<file path="src/rtl/spi_cmd_controller_pkg.sv">
// ============================================================================
//  spi_cmd_controller_pkg
//  Opcodes, FSM state encoding and status-byte helper for the SPI command
//  controller of the display subsystem.
//  Revision: 1.0
// ============================================================================
`default_nettype none

package spi_cmd_controller_pkg;

   localparam logic [7:0] OP_WRITE_FB    = 8'h01;
   localparam logic [7:0] OP_SET_BRIGHT  = 8'h02;
   localparam logic [7:0] OP_SET_CTRL    = 8'h03;
   localparam logic [7:0] OP_READ_STATUS = 8'h04;

   localparam logic [7:0] BRIGHT_RESET   = 8'h80;
   localparam logic [3:0] ERR_MAX        = 4'hF;

   typedef enum logic [2:0] {
      IDLE    = 3'd0,
      ADDR_HI = 3'd1,
      ADDR_LO = 3'd2,
      DATA    = 3'd3,
      REG     = 3'd4,
      DISCARD = 3'd5
   } state_t;

   function automatic logic [7:0] status_byte(input logic en, input logic [3:0] errs);
      return {en, 3'b000, errs};
   endfunction

endpackage

`default_nettype wire

</file>
<file path="src/rtl/spi_cmd_controller.sv">
// ============================================================================
//  spi_cmd_controller
//  Decodes SPI command frames into framebuffer writes and display registers.
//  Revision: 1.0
// ============================================================================
`default_nettype none

module spi_cmd_controller
   import spi_cmd_controller_pkg::*;
#(
   parameter int FB_AW = 12
) (
   input  logic             clk,
   input  logic             rst,
   input  logic             ss,
   input  logic [7:0]       rx_data,
   input  logic             rx_valid,
   output logic [7:0]       tx_data,
   output logic             fb_we,
   output logic [FB_AW-1:0] fb_addr,
   output logic [7:0]       fb_wdata,
   output logic [7:0]       brightness,
   output logic             disp_en,
   output logic [3:0]       err_count
);

   state_t           state;
   logic [FB_AW-1:0] ptr;
   logic [7:0]       addr_hi;
   logic             ctrl_sel;
   logic             status_mode;

   always_ff @(posedge clk or negedge rst) begin
      if (!rst) begin
         state       <= IDLE;
         ptr         <= '0;
         addr_hi     <= 8'h00;
         ctrl_sel    <= 1'b0;
         status_mode <= 1'b0;
         tx_data     <= 8'h00;
         fb_we       <= 1'b0;
         fb_addr     <= '0;
         fb_wdata    <= 8'h00;
         brightness  <= BRIGHT_RESET;
         disp_en     <= 1'b0;
         err_count   <= 4'h0;
      end else begin
         fb_we <= 1'b0;
         if (!ss) begin
            // Frame end aborts whatever command was in flight.
            state       <= IDLE;
            status_mode <= 1'b0;
         end else if (rx_valid) begin
            tx_data <= status_mode ? status_byte(disp_en, err_count) : rx_data;
            case (state)
               IDLE: begin
                  ctrl_sel <= (rx_data == OP_SET_CTRL);
                  case (rx_data)
                     OP_WRITE_FB:                state <= ADDR_HI;
                     OP_SET_BRIGHT, OP_SET_CTRL: state <= REG;
                     OP_READ_STATUS: begin
                        state       <= DISCARD;
                        status_mode <= 1'b1;
                        tx_data     <= status_byte(disp_en, err_count);
                     end
                     default: begin
                        state <= DISCARD;
                        if (err_count != ERR_MAX)
                           err_count <= err_count + 4'd1;
                     end
                  endcase
               end
               ADDR_HI: begin
                  addr_hi <= rx_data;
                  state   <= ADDR_LO;
               end
               ADDR_LO: begin
                  ptr   <= FB_AW'({addr_hi, rx_data});
                  state <= DATA;
               end
               DATA: begin
                  fb_we    <= 1'b1;
                  fb_addr  <= ptr;
                  fb_wdata <= rx_data;
                  ptr      <= ptr + FB_AW'(1);
               end
               REG: begin
                  if (ctrl_sel)
                     disp_en <= rx_data[0];
                  else
                     brightness <= rx_data;
                  state <= DISCARD;
               end
               default: state <= DISCARD;
            endcase
         end
      end
   end

endmodule

`default_nettype wire

</file>
<file path="config.mk">
export PLATFORM = ihp-sg13g2
export DESIGN_NAME = spi_cmd_controller
export DESIGN_NICKNAME = d
export VERILOG_FILES = /design/src/rtl/spi_cmd_controller_pkg.sv /design/src/rtl/spi_cmd_controller.sv
export SDC_FILE = /design/constraint.sdc
export NUM_CORES = 1
export LEC_CHECK = 0
export BUFFER_PORTS_ARGS = -buffer_cell sg13g2_buf_1
export CAP_MARGIN = 5
export CORE_MARGIN = 22
export CORE_UTILIZATION = 57
export CTS_BUF_LIST = sg13g2_buf_4 sg13g2_buf_8
export DETAILED_ROUTE_END_ITERATION = 8
export GPL_TIMING_DRIVEN = 1
export PLACE_DENSITY_LB_ADDON = 0.08
export SETUP_SLACK_MARGIN = 0.2
export SLEW_MARGIN = 25
export SYNTH_ARGS = -nofsm -noshare
export SYNTH_HDL_FRONTEND = slang
export SYNTH_SLANG_ARGS = --single-unit
</file>
<file path="constraint.sdc">
create_clock -name clk -period 1.4 [get_ports clk]
set_input_delay 0.14 -clock clk [delete_from_list [all_inputs] [get_ports clk]]
set_output_delay 0.14 -clock clk [all_outputs]
set_load 0.05 [all_outputs]
</file>
After elaboration in Yosys (flattened, before gate mapping) --
Cells that the tools add are included.
Storage, ports and cells: bits in registers 63, word-level logic and storage cells 58
Cells by class: add/subtract/negate cells 2, equality and inequality tests 13, mux-type cells 15, bitwise operators 2, reduce and logical (&&, ||, !) cells 14
Operators with widths (count):
- 2-to-1 mux 8 bit | 3
- one-hot mux 12 bit (2 select lines) | 1
- equality test 8 x 2 -> 1 bit (second input constant) | 2
- AND reduction 3 bit | 5
- adder 12 x 1 -> 12 bit (second input constant) | 1
- one-hot mux 3 bit (4 select lines) | 1
- equality test 8 x 1 -> 1 bit (second input constant) | 1
- equality test 8 x 3 -> 1 bit (second input constant) | 1
- AND reduction 4 bit | 2
- 2-to-1 mux 1 bit | 7
- equality test 3 x 2 -> 1 bit (second input constant) | 2
- 2-to-1 mux 3 bit | 2
- inequality test 2 x 1 -> 1 bit (second input constant) | 3
- one-hot mux 3 bit (2 select lines) | 1
- AND reduction 5 bit | 1
- adder 4 x 1 -> 4 bit (second input constant) | 1
- inequality test 4 bit (second input constant) | 1
- AND reduction 2 bit | 2
- OR reduction 4 bit | 1
- equality test 3 x 1 -> 1 bit (second input constant) | 1
- equality test 3 bit (second input constant) | 1
- logical NOT 3 bit | 1
- inequality test 2 bit (second input constant) | 1
- NOT 1 bit | 2
- 2 further kinds | 2

Depth between registers and ports, before layout --
Gate-level depths: netlist of the first run.
depth after elaboration 6, mapped depth 6

Worst setup path after synthesis of the first run --
OpenSTA, ideal clock, no wires.
path type reg-to-reg, start reg ptr[2], end reg ptr[11], setup time 130 ps, data arrival time 859 ps, required time 1270 ps, path slack 411 ps, cell stages (with the launch flop) 6, path buffers 1, clock period less this slack 989 ps, cells stage by stage dfrbpq_1 -> nand3_1 -> buf_1 -> nor4_1 -> mux2_1 -> nor3_1
On the way: word-level cells in the longest chain between the ends 2
Ends and longest elaborated chain:
- start: declaration | line spi_cmd_controller.sv:28 | logic [FB_AW-1:0] ptr;
- start signal: assignment | line spi_cmd_controller.sv:78 | ptr <= FB_AW'({addr_hi, rx_data});
- start signal: assignment | line spi_cmd_controller.sv:85 | ptr <= ptr + FB_AW'(1);
- adder 12 x 1 -> 12 bit | line spi_cmd_controller.sv:85
- one-hot mux 12 bit (2 select lines) | line spi_cmd_controller.sv:55 | case (state)
No other way between the ends. A chain may end at the register's enable or synchronous reset.

Final worst setup path of the first run --
start reg ptr[6], end reg ptr[11]
Same word-level chain as after synthesis.

==> impl_metrics.json, run 1 <==
{
  "synth.top_cell.area_share_pct": 57.0,
  "path_cells": "nand4_1, nor4_1, mux2_1, nor3_1",
  "floorplan.initialDensity_pct": 59.1,
  "place_congestion": 0.497,
  "critPathSlowestCell": "nor4_1",
  "ctsLongestPathBuffers": 2,
  "groute.usage.overall_pct": 7.14,
  "cts_tree": "built",
  "crit_path_max_incr_delay_ns": 0.25,
  "cts_setup_buffers": 0,
  "syn_area_mm2": 0.00541,
  "ys_seq_elements": 63,
  "core_area_mm2": 0.00916,
  "cts.htree.levels": 4,
  "violations": "max-fanout violations",
  "synth_area_leaders": "dfrbpq_1 (57%), mux2_1 (10%), a221oi_1 (3.2%)",
  "grt_setup_unrepaired": "no",
  "leakage_uw": 0.218,
  "vdd_drop_max_mv": 9.43,
  "slew_headroom_pct": 90.0,
  "hold_viol_final": 0,
  "critPathBufInv": 0,
  "clk_pin_slew_worst_paths_ns": 0.03,
  "grt_pass1_vias": 2350,
  "vias": 2329,
  "fillerInstances": 446,
  "well_tap_count": 0,
  "yosysWarnings": 1,
  "drv_cap": 0,
  "outcome": "finished, violations left",
  "fin_crit_ns": 1.15,
  "critPathArrivalTime_ns": 1.35,
  "yosys.area.top_type": "dfrbpq_1",
  "die_y_um": 141,
  "hold_path.class": "in2reg",
  "dieArea_mm2": 0.0200,
  "setup_viol": 0,
  "dpl_cell_area_mm2": 0.00585,
  "drtAntennaViolNets": 0,
  "numCtsBuffers": 17,
  "final_cell_mix": "buf_1 (76), dfrbpq_1 (63), mux2_1 (30)",
  "syn_nets": 290,
  "drv_slew": 0,
  "ys_seq_area_share_pct": 57.0,
  "seqCellArea_mm2": 0.00309,
  "holdBufCountCts": 0,
  "final_area_mm2": 0.00626,
  "ys_types": 30,
  "ios": 54,
  "critPathMaxFanout": 6,
  "drive_above_1_share_pct": 8.79,
  "drtIter0Drc": 128,
  "finalCritPeriodShare_pct": 82.3,
  "power.density_mw_per_mm2": 897,
  "clk_latency_ns": 0.33,
  "rows": 25,
  "finClkSkew_ns": 0.00267,
  "post_drt_via_cell_ratio": 6.40,
  "remaining_drc_errors": 0,
  "grt_max_degree": 17,
  "syn-instance-count": 278,
  "drt_wl_total_mm": 9.98,
  "nets": 377,
  "path_delay_family": "simple AND/OR/NAND/NOR gates",
  "area_delta_synth_final_pct": 15.7,
  "cts_sinks": 63,
  "drv_fanout": 1,
  "end_kind": "register",
  "grt_pass1_wl_mm": 15.5,
  "dp_hpwl_mm": 7.60,
  "cp_data_required_time_ns": 1.60,
  "mostFrequentLayoutCell": "buf_1",
  "start_kind": "register",
  "gr-total-overflow": 0,
  "multi_input_area_mm2": 0.00208,
  "io_buffers": 53,
  "path_class": "reg2reg",
  "fmax_mhz": 868,
  "cts-root-buf": "buf_4",
  "antennaDiodeCount": 0,
  "wl_per_cell_um": 27.4,
  "antenna_found_initial": 0,
  "setup_tns_ns": 0,
  "dieWidth_um": 141,
  "worst_slew_pin_slew_ns": 0.252,
  "dr.pass1.iters": 4,
  "syn_area_per_cell_um2": 19.5
}
[cells in the mapped netlist, drive strengths merged]
| cell | number |
|---|---|
| nor2 | 18 |
| inv | 13 |
| a21oi | 15 |
| or3 | 3 |
| a21o | 3 |
| nand3 | 6 |
| or2 | 3 |
| nand4 | 6 |
| nand2 | 24 |
| o21ai | 19 |
| dfrbpq | 63 |
| and3 | 2 |
| mux2 | 30 |
| nor4 | 4 |
| nor2b | 4 |
| a221oi | 12 |
| buf | 16 |
| nand2b | 7 |
| and2 | 3 |
| nand3b | 1 |
| and4 | 4 |
| xor2 | 3 |
| nor3 | 19 |
[registers in the layout, summed over array words and instances, names as in the netlist, 3 cells and up]
name and flops:
state 3, tx_data 8, brightness 8, fb_wdata 8, addr_hi 4, ptr 12, err_count 4, fb_addr 12
[final cells by class]
type,instances,share of cell area [%]
clock buffer,17,6.26
clock inverter,1,0.0869
inverter,13,1.13
multi-input combinational,186,33.2
sequential,63,49.3
timing repair buffer,84,10.1
[cells by family (layout without fill, tap and decap cells)]
kind of cell / Yosys count / count (layout) / share of synthesized area (%)
compound gates: 49 / 49 / 9.62
xor+xnor: 3 / 3 / 0.805
buf+inv: 29 / 115 / 4.73
flops: 63 / 63 / 57.0
mux: 30 / 30 / 10.1
simple gates: 104 / 104 / 17.8
[layer usage]
metal	part of all wire (%)	GRT usage, %	routed length [um]
Metal5	0	0	0
Metal4	2.5	0	249
Metal3	47	11.3	4700
Metal2	50	18.1	5030
[report_power, final]
group | switching (uW) | total, uW | internal, uW
clock network | 474 | 1340 | 861
logic | 732 | 1040 | 308
registers | 228 | 3240 | 3010
total | 1430 | 5620 | 4180
[worst min-delay path, stage by stage]
cell and delay, ns:
buf_1 0.11, nand2_1 0.05, nor2_1 0.03
[per-stage QoR]
step,instances,setup WS [ns],total power [uW],util [%],hold WS [ns]
after floorplan,278,0.411,3990,-,0.221
after global placement,346,0.269,4300,63.9,0.274
after detailed placement,346,0.248,4320,63.9,0.278
after CTS,364,0.247,5670,68.2,0.0238
after global routing,364,0.205,5830,68.3,0.0216
final,364,0.247,5620,68.3,0.0389
[path summary, 6_finish.rpt]
| check | start | endpoint | slack (ns) | cells past startpoint |
|---|---|---|---|---|
| setup / recovery | ptr[6] | ptr[11] | 0.25 | 4 |
| hold / removal | ss | state[1] | 0.04 | 3 |
| setup reg to reg | ptr[6] | ptr[11] | 0.25 | 4 |
| hold reg to reg | brightness[7] | brightness[7] | 0.29 | 2 |
| max in group asynchronous | rst | tx_data[1] | 0.87 | 3 |
| min in group asynchronous | rst | ptr[2] | 0.15 | 1 |
[timing repair]
item,4_1_cts,5_1_grt
hold endpoints to repair,0,0
setup endpoints to repair,0,8
resized for setup,0,3
No activity file was read; power rests on OpenSTA's default activity.
==> run 2: changes to the inputs <==
--- a/config.mk
+++ b/config.mk
@@ -5,6 +5,7 @@
 export SDC_FILE = /design/constraint.sdc
 export NUM_CORES = 1
 export LEC_CHECK = 0
+export ABC_AREA = 1
 export BUFFER_PORTS_ARGS = -buffer_cell sg13g2_buf_1
 export CAP_MARGIN = 5
 export CORE_MARGIN = 22
==> constraint.sdc (replaced) <==
create_clock -name clk -period 1.1 [get_ports clk]
set_input_delay 0.11 -clock clk [delete_from_list [all_inputs] [get_ports clk]]
set_output_delay 0.11 -clock clk [all_outputs]
set_load 0.05 [all_outputs]
==> impl_metrics.json, run 2 <==
{
  "dpl_cell_area_mm2": 0.00607,
  "area_delta_synth_final_pct": 43.7,
  "cts-root-buf": "buf_4",
  "antennaDiodeCount": 0,
  "gr-total-overflow": 0,
  "fillerInstances": 325,
  "fin_util_pct": 83.4,
  "clk_pin_slew_worst_paths_ns": 0.03,
  "final_cell_mix": "buf_1 (117), dfrbpq_1 (55), inv_1 (44)",
  "fin_total_pwr_uw": 8110,
  "cts_tree": "built",
  "finClkSkew_ns": 0.00565,
  "end_kind": "register",
  "layoutNonFillerInstCount": 503,
  "remaining_drc_errors": 0,
  "violations": "max-fanout violations, negative setup slack",
  "outcome": "finished, violations left",
  "hold_path.class": "in2reg",
  "drtIter0Drc": 185,
  "synth.top_cell.area_share_pct": 58.9,
  "setup_viol": 7,
  "yosysMostFrequentCell": "dfrbpq_1",
  "drt_wl_total_mm": 12.6,
  "finalCritPeriodShare_pct": 112,
  "crit_path_max_incr_delay_ns": 0.21,
  "dieArea_mm2": 0.0196,
  "power.density_mw_per_mm2": 1080,
  "rrSetupSlack_ns": -0.14,
  "critPathArrivalTime_ns": 1.44,
  "place_congestion": 0.504,
  "critical_path.startpoint": "ptr[2]",
  "post_drt_via_cell_ratio": 5.81,
  "floorplan.initialDensity_pct": 58.1,
  "drtAntennaViolNets": 0,
  "io_buffers": 53,
  "numCtsBuffers": 17,
  "slew_headroom_pct": 90.6,
  "syn_area_mm2": 0.00524,
  "mostFrequentLayoutCell": "buf_1",
  "dr.pass1.iters": 4,
  "synth_area_leaders": "dfrbpq_1 (59%), o21ai_1 (5.9%), nand2_1 (5.7%)",
  "clk_latency_ns": 0.33,
  "drv_slew": 0,
  "ios": 54,
  "timing.rr.start": "ptr[2]",
  "grt_setup_unrepaired": "yes",
  "wl_per_cell_um": 25.1,
  "synth_ff_type": "dfrbpq_1",
  "ctsLongestPathBuffers": 2,
  "cts_sinks": 63,
  "ys_seq_elements": 63,
  "grt_pass1_wl_mm": 18.2,
  "syn-instance-count": 311,
  "dp_hpwl_mm": 8.05,
  "reg2regPathDepth": 10,
  "hold_viol_final": 0,
  "start_kind": "register",
  "grt_max_degree": 17,
  "path_cells": "inv_8, nor3_2, nand4_1, buf_2, nor3_2, buf_1, buf_2, xnor2_1, o21ai_1, o21ai_1",
  "grt_pass1_vias": 2819,
  "leakage_uw": 0.164,
  "critPathSlowestCell": "dfrbpq_2",
  "cp_data_required_time_ns": 1.31,
  "reg_top3": "fb_addr (12), ptr (12)",
  "syn_nets": 323,
  "rows": 25,
  "worst_slew_pin_slew_ns": 0.236,
  "drv_cap": 0,
  "yosysWarnings": 1,
  "ys_types": 28,
  "ys_top_cells_by_count": "dfrbpq_1 (63), inv_1 (42), nand2_1 (41)",
  "final_area_mm2": 0.00753,
  "dp.cells": 413,
  "yosys.area.top_type": "dfrbpq_1",
  "crit_path_end": "ptr[9]",
  "dieWidth_um": 140,
  "ys_seq_area_share_pct": 58.9,
  "fin_crit_ns": 1.24,
  "fmax_mhz": 809,
  "groute.usage.overall_pct": 8.38,
  "antenna_found_initial": 0,
  "die_y_um": 140,
  "drive_above_1_share_pct": 33.0,
  "vias": 2920,
  "nets": 504,
  "vdd_drop_max_mv": 16.6,
  "r2r_end": "ptr[9]",
  "syn_area_per_cell_um2": 16.8,
  "well_tap_count": 0,
  "cts.htree.levels": 4,
  "drv_fanout": 1,
  "layout_setup_ws_ns": -0.136,
  "core_area_mm2": 0.00903,
  "critPathMaxFanout": 4,
  "path_class": "reg2reg"
}
[run 2: cell type report]
type	instances	area [um^2]	area share (%)
flip-flops and latches	63	3100	41.2
multi-input cells	189	1980	26.3
repair buffers	174	1650	21.9
clock buffers	17	392	5.20
inverters	47	332	4.41
clock inverters	13	70.8	0.940
[run 2: worst max-delay path, delay by kind of cell, from the launching register on]
| family | cells | cell delay (ns) |
|---|---|---|
| flops | 1 | 0.21 |
| compound gates | 2 | 0.19 |
| xor+xnor | 1 | 0.07 |
| buf+inv | 4 | 0.34 |
| simple gates | 3 | 0.32 |
[run 2: where the power goes]
group | switching, uW | internal, uW | total, uW
clock | 695 | 1130 | 1830
combinational | 1360 | 682 | 2040
sequential | 304 | 3940 | 4240
total | 2360 | 5750 | 8110
[run 2: worst min path at each step]
stage,start,endpoint,slack (ns),cells past startpoint
after floorplan,rx_data[7],brightness[7],0.19,1
after global placement,brightness[3],brightness[3],0.28,2
after detailed placement,brightness[1],brightness[1],0.28,2
after CTS,ss,state[0],0.02,3
after global routing,rx_data[4],ptr[4],0.05,3
final,ss,state[2],0.05,3
[run 2: routing by layer]
layer	GRT usage [%]	vias up	routed length, um
Metal5	0	-	41
Metal4	0.241	2	975
Metal3	12.3	158	4840
Metal2	22.2	1302	6770
Metal1	-	1458	-
[run 2: cells by family after synthesis]
logic type	share of synthesized area, %
AO/OA/AOI/OAI	15.1
AND/OR/NAND/NOR	16.4
flip-flops	58.9
multiplexers	0.346
buffers and inverters	8.17
XOR/XNOR	1.11
[run 2: stage by stage]
stage	setup slack (ns)	TNS, ns	hold slack, ns
floorplan	0.0412	0	0.191
global placement	-0.0141	-0.0275	0.277
detailed placement	-0.0684	-0.325	0.281
CTS	-0.0403	-0.0773	0.0216
global route	-0.244	-1.45	0.0460
finish	-0.136	-0.529	0.0531
[run 2: what timing repair did]
action                                  CTS  global route
pin swaps                                26            27
setup buffers                            37            21
endpoints found under the hold margin     3             0
hold buffers                              2             0
endpoints found under the setup margin   53            73
resized for setup                        71            55
==> run 3: changes to the inputs <==
--- a/config.mk
+++ b/config.mk
@@ -9,7 +9,7 @@
 export BUFFER_PORTS_ARGS = -buffer_cell sg13g2_buf_1
 export CAP_MARGIN = 5
 export CORE_MARGIN = 22
-export CORE_UTILIZATION = 57
+export CORE_UTILIZATION = 41
 export CTS_BUF_LIST = sg13g2_buf_4 sg13g2_buf_8
 export DETAILED_ROUTE_END_ITERATION = 8
 export GPL_TIMING_DRIVEN = 1
==> impl_metrics.json, run 3 (same netlist as run 2, synthesis figures left out) <==
{
  "vdd_drop_max_mv": 10.5,
  "finClkSkew_ns": 0.00935,
  "setup_tns_ns": -0.0574,
  "reg2regPathDepth": 9,
  "dp_hpwl_mm": 8.26,
  "critPathSlowestCell": "dfrbpq_1",
  "grt_setup_unrepaired": "yes",
  "cts_sinks": 63,
  "r2r_end": "ptr[9]",
  "outcome": "finished, violations left",
  "setup_viol": 3,
  "end_kind": "register",
  "hold_path.class": "in2reg",
  "layout_setup_ws_ns": -0.0357,
  "gr-total-overflow": 0,
  "dr.pass1.iters": 7,
  "vias": 2641,
  "ctsLongestPathBuffers": 2,
  "final_area_mm2": 0.00758,
  "hold_viol_final": 0,
  "grt_max_degree": 17,
  "core_area_mm2": 0.0124,
  "worstSetupPathDepth": 9,
  "holdPathEnd": "ctrl_sel",
  "drt_wl_total_mm": 11.5,
  "final_cell_mix": "buf_1 (87), dfrbpq_1 (57), inv_1 (46)",
  "grt_pass1_wl_mm": 18.0,
  "drive_above_1_share_pct": 35.7,
  "dieWidth_um": 157,
  "well_tap_count": 0,
  "leakage_uw": 0.358,
  "rrSetupSlack_ns": -0.04,
  "reg_top3": "fb_addr (12), ptr (12)",
  "drv_slew": 0,
  "critPathBufInv": 2,
  "finalCritPeriodShare_pct": 103,
  "nets": 483,
  "path_delay_family": "simple AND/OR/NAND/NOR gates",
  "post_drt_via_cell_ratio": 5.46,
  "critPathArrivalTime_ns": 1.35,
  "hold_path_depth": 3,
  "crit_path_max_incr_delay_ns": 0.19,
  "drtIter0Drc": 104,
  "cts.htree.levels": 4,
  "dpl_cell_area_mm2": 0.00610,
  "place_congestion": 0.497,
  "groute.usage.overall_pct": 6.72,
  "path_class": "reg2reg",
  "antennaDiodeCount": 0,
  "io_buffers": 53,
  "area_delta_synth_final_pct": 44.7,
  "slew_headroom_pct": 90.7,
  "cp_data_required_time_ns": 1.32,
  "cts_tree": "built",
  "min_from": "rx_data[0]",
  "violations": "max-fanout violations, negative setup slack",
  "path_cells": "nand2_2, nor3_2, nand4_1, buf_2, nor3_2, buf_2, xnor2_1, o21ai_1, o21ai_1",
  "worst_slew_pin_slew_ns": 0.233,
  "start_kind": "register",
  "ios": 54,
  "rows": 29,
  "cts-root-buf": "buf_4",
  "floorplan.initialDensity_pct": 42.4,
  "fin_crit_ns": 1.14,
  "antenna_found_initial": 0,
  "wl_per_cell_um": 23.7,
  "wl_metal3_mm": 4.87,
  "wl_metal4_um": 198,
  "grt_pass1_vias": 2842,
  "remaining_drc_errors": 0,
  "numCtsBuffers": 17,
  "mostFrequentLayoutCell": "buf_1",
  "power.density_mw_per_mm2": 1070,
  "clk_pin_slew_worst_paths_ns": 0.03,
  "dieArea_mm2": 0.0247,
  "drv_cap": 0,
  "die_y_um": 157,
  "drtAntennaViolNets": 0,
  "critPathMaxFanout": 4,
  "wl_metal2_mm": 6.38,
  "timing.rr.start": "ptr[1]",
  "clk_latency_ns": 0.34,
  "fmax_mhz": 880,
  "drv_fanout": 1
}
-- run 3: repair_timing --
action                                  in CTS  in global routing
setup buffers                               25                 10
hold endpoints to repair                     3                  1
cloned                                       0                  0
gates resized for setup                     71                 72
hold buffers                                 2                  1
endpoints found under the setup margin      56                 90
pin swaps                                   20                 20
-- run 3: worst max-delay path by stage --
| stage | start | to | slack, ns |
|---|---|---|---|
| final | ptr[1] | ptr[9] | -0.04 |
| after global routing | ptr[1] | ptr[9] | -0.12 |
| after CTS | ptr[2] | ptr[9] | -0.02 |
| after detailed placement | ptr[1] | ptr[9] | -0.03 |
| after global placement | rx_data[4] | tx_data[3] | -0.03 |
| after floorplan | ptr[2] | ptr[11] | 0.04 |
-- run 3: layout make-up --
class | instances | area, um^2
fillers | 649 | 4780
clock inverters | 15 | 81.6
multi-input cells | 189 | 1980
flip-flops and latches | 63 | 3100
clock buffers | 17 | 392
inverters | 47 | 328
repair buffers | 153 | 1700
-- run 3: layer usage --
metal | global-route usage, % | share of wire [%] | vias up
Metal5 | 0 | 0 | -
Metal4 | 0 | 1.7 | 0
Metal3 | 10.6 | 43 | 41
Metal2 | 17.1 | 56 | 1178
Metal1 | - | - | 1422
-- run 3: report_power, final --
group / switching, uW / internal, uW
Combinational: 1310 / 747
Sequential: 296 / 3930
Clock: 711 / 1140
-- run 3: per-stage QoR --
stage | worst slack (ns) | power, uW | util, % | hold slack (ns) | cells
floorplan | 0.0412 | 5390 | - | 0.191 | 311
global placement | -0.0262 | 5910 | 49.3 | 0.281 | 414
detailed placement | -0.0320 | 5930 | 49.3 | 0.280 | 414
CTS | -0.0234 | 7980 | 58.2 | 0.00914 | 473
global route | -0.120 | 8490 | 61.3 | 0.0114 | 484
finish | -0.0357 | 8130 | 61.3 | 0.0175 | 484
-- run 3: worst min-delay path, stage by stage --
cell and delay (ns):
buf_1 0.09, nand3_1 0.06, o21ai_1 0.05
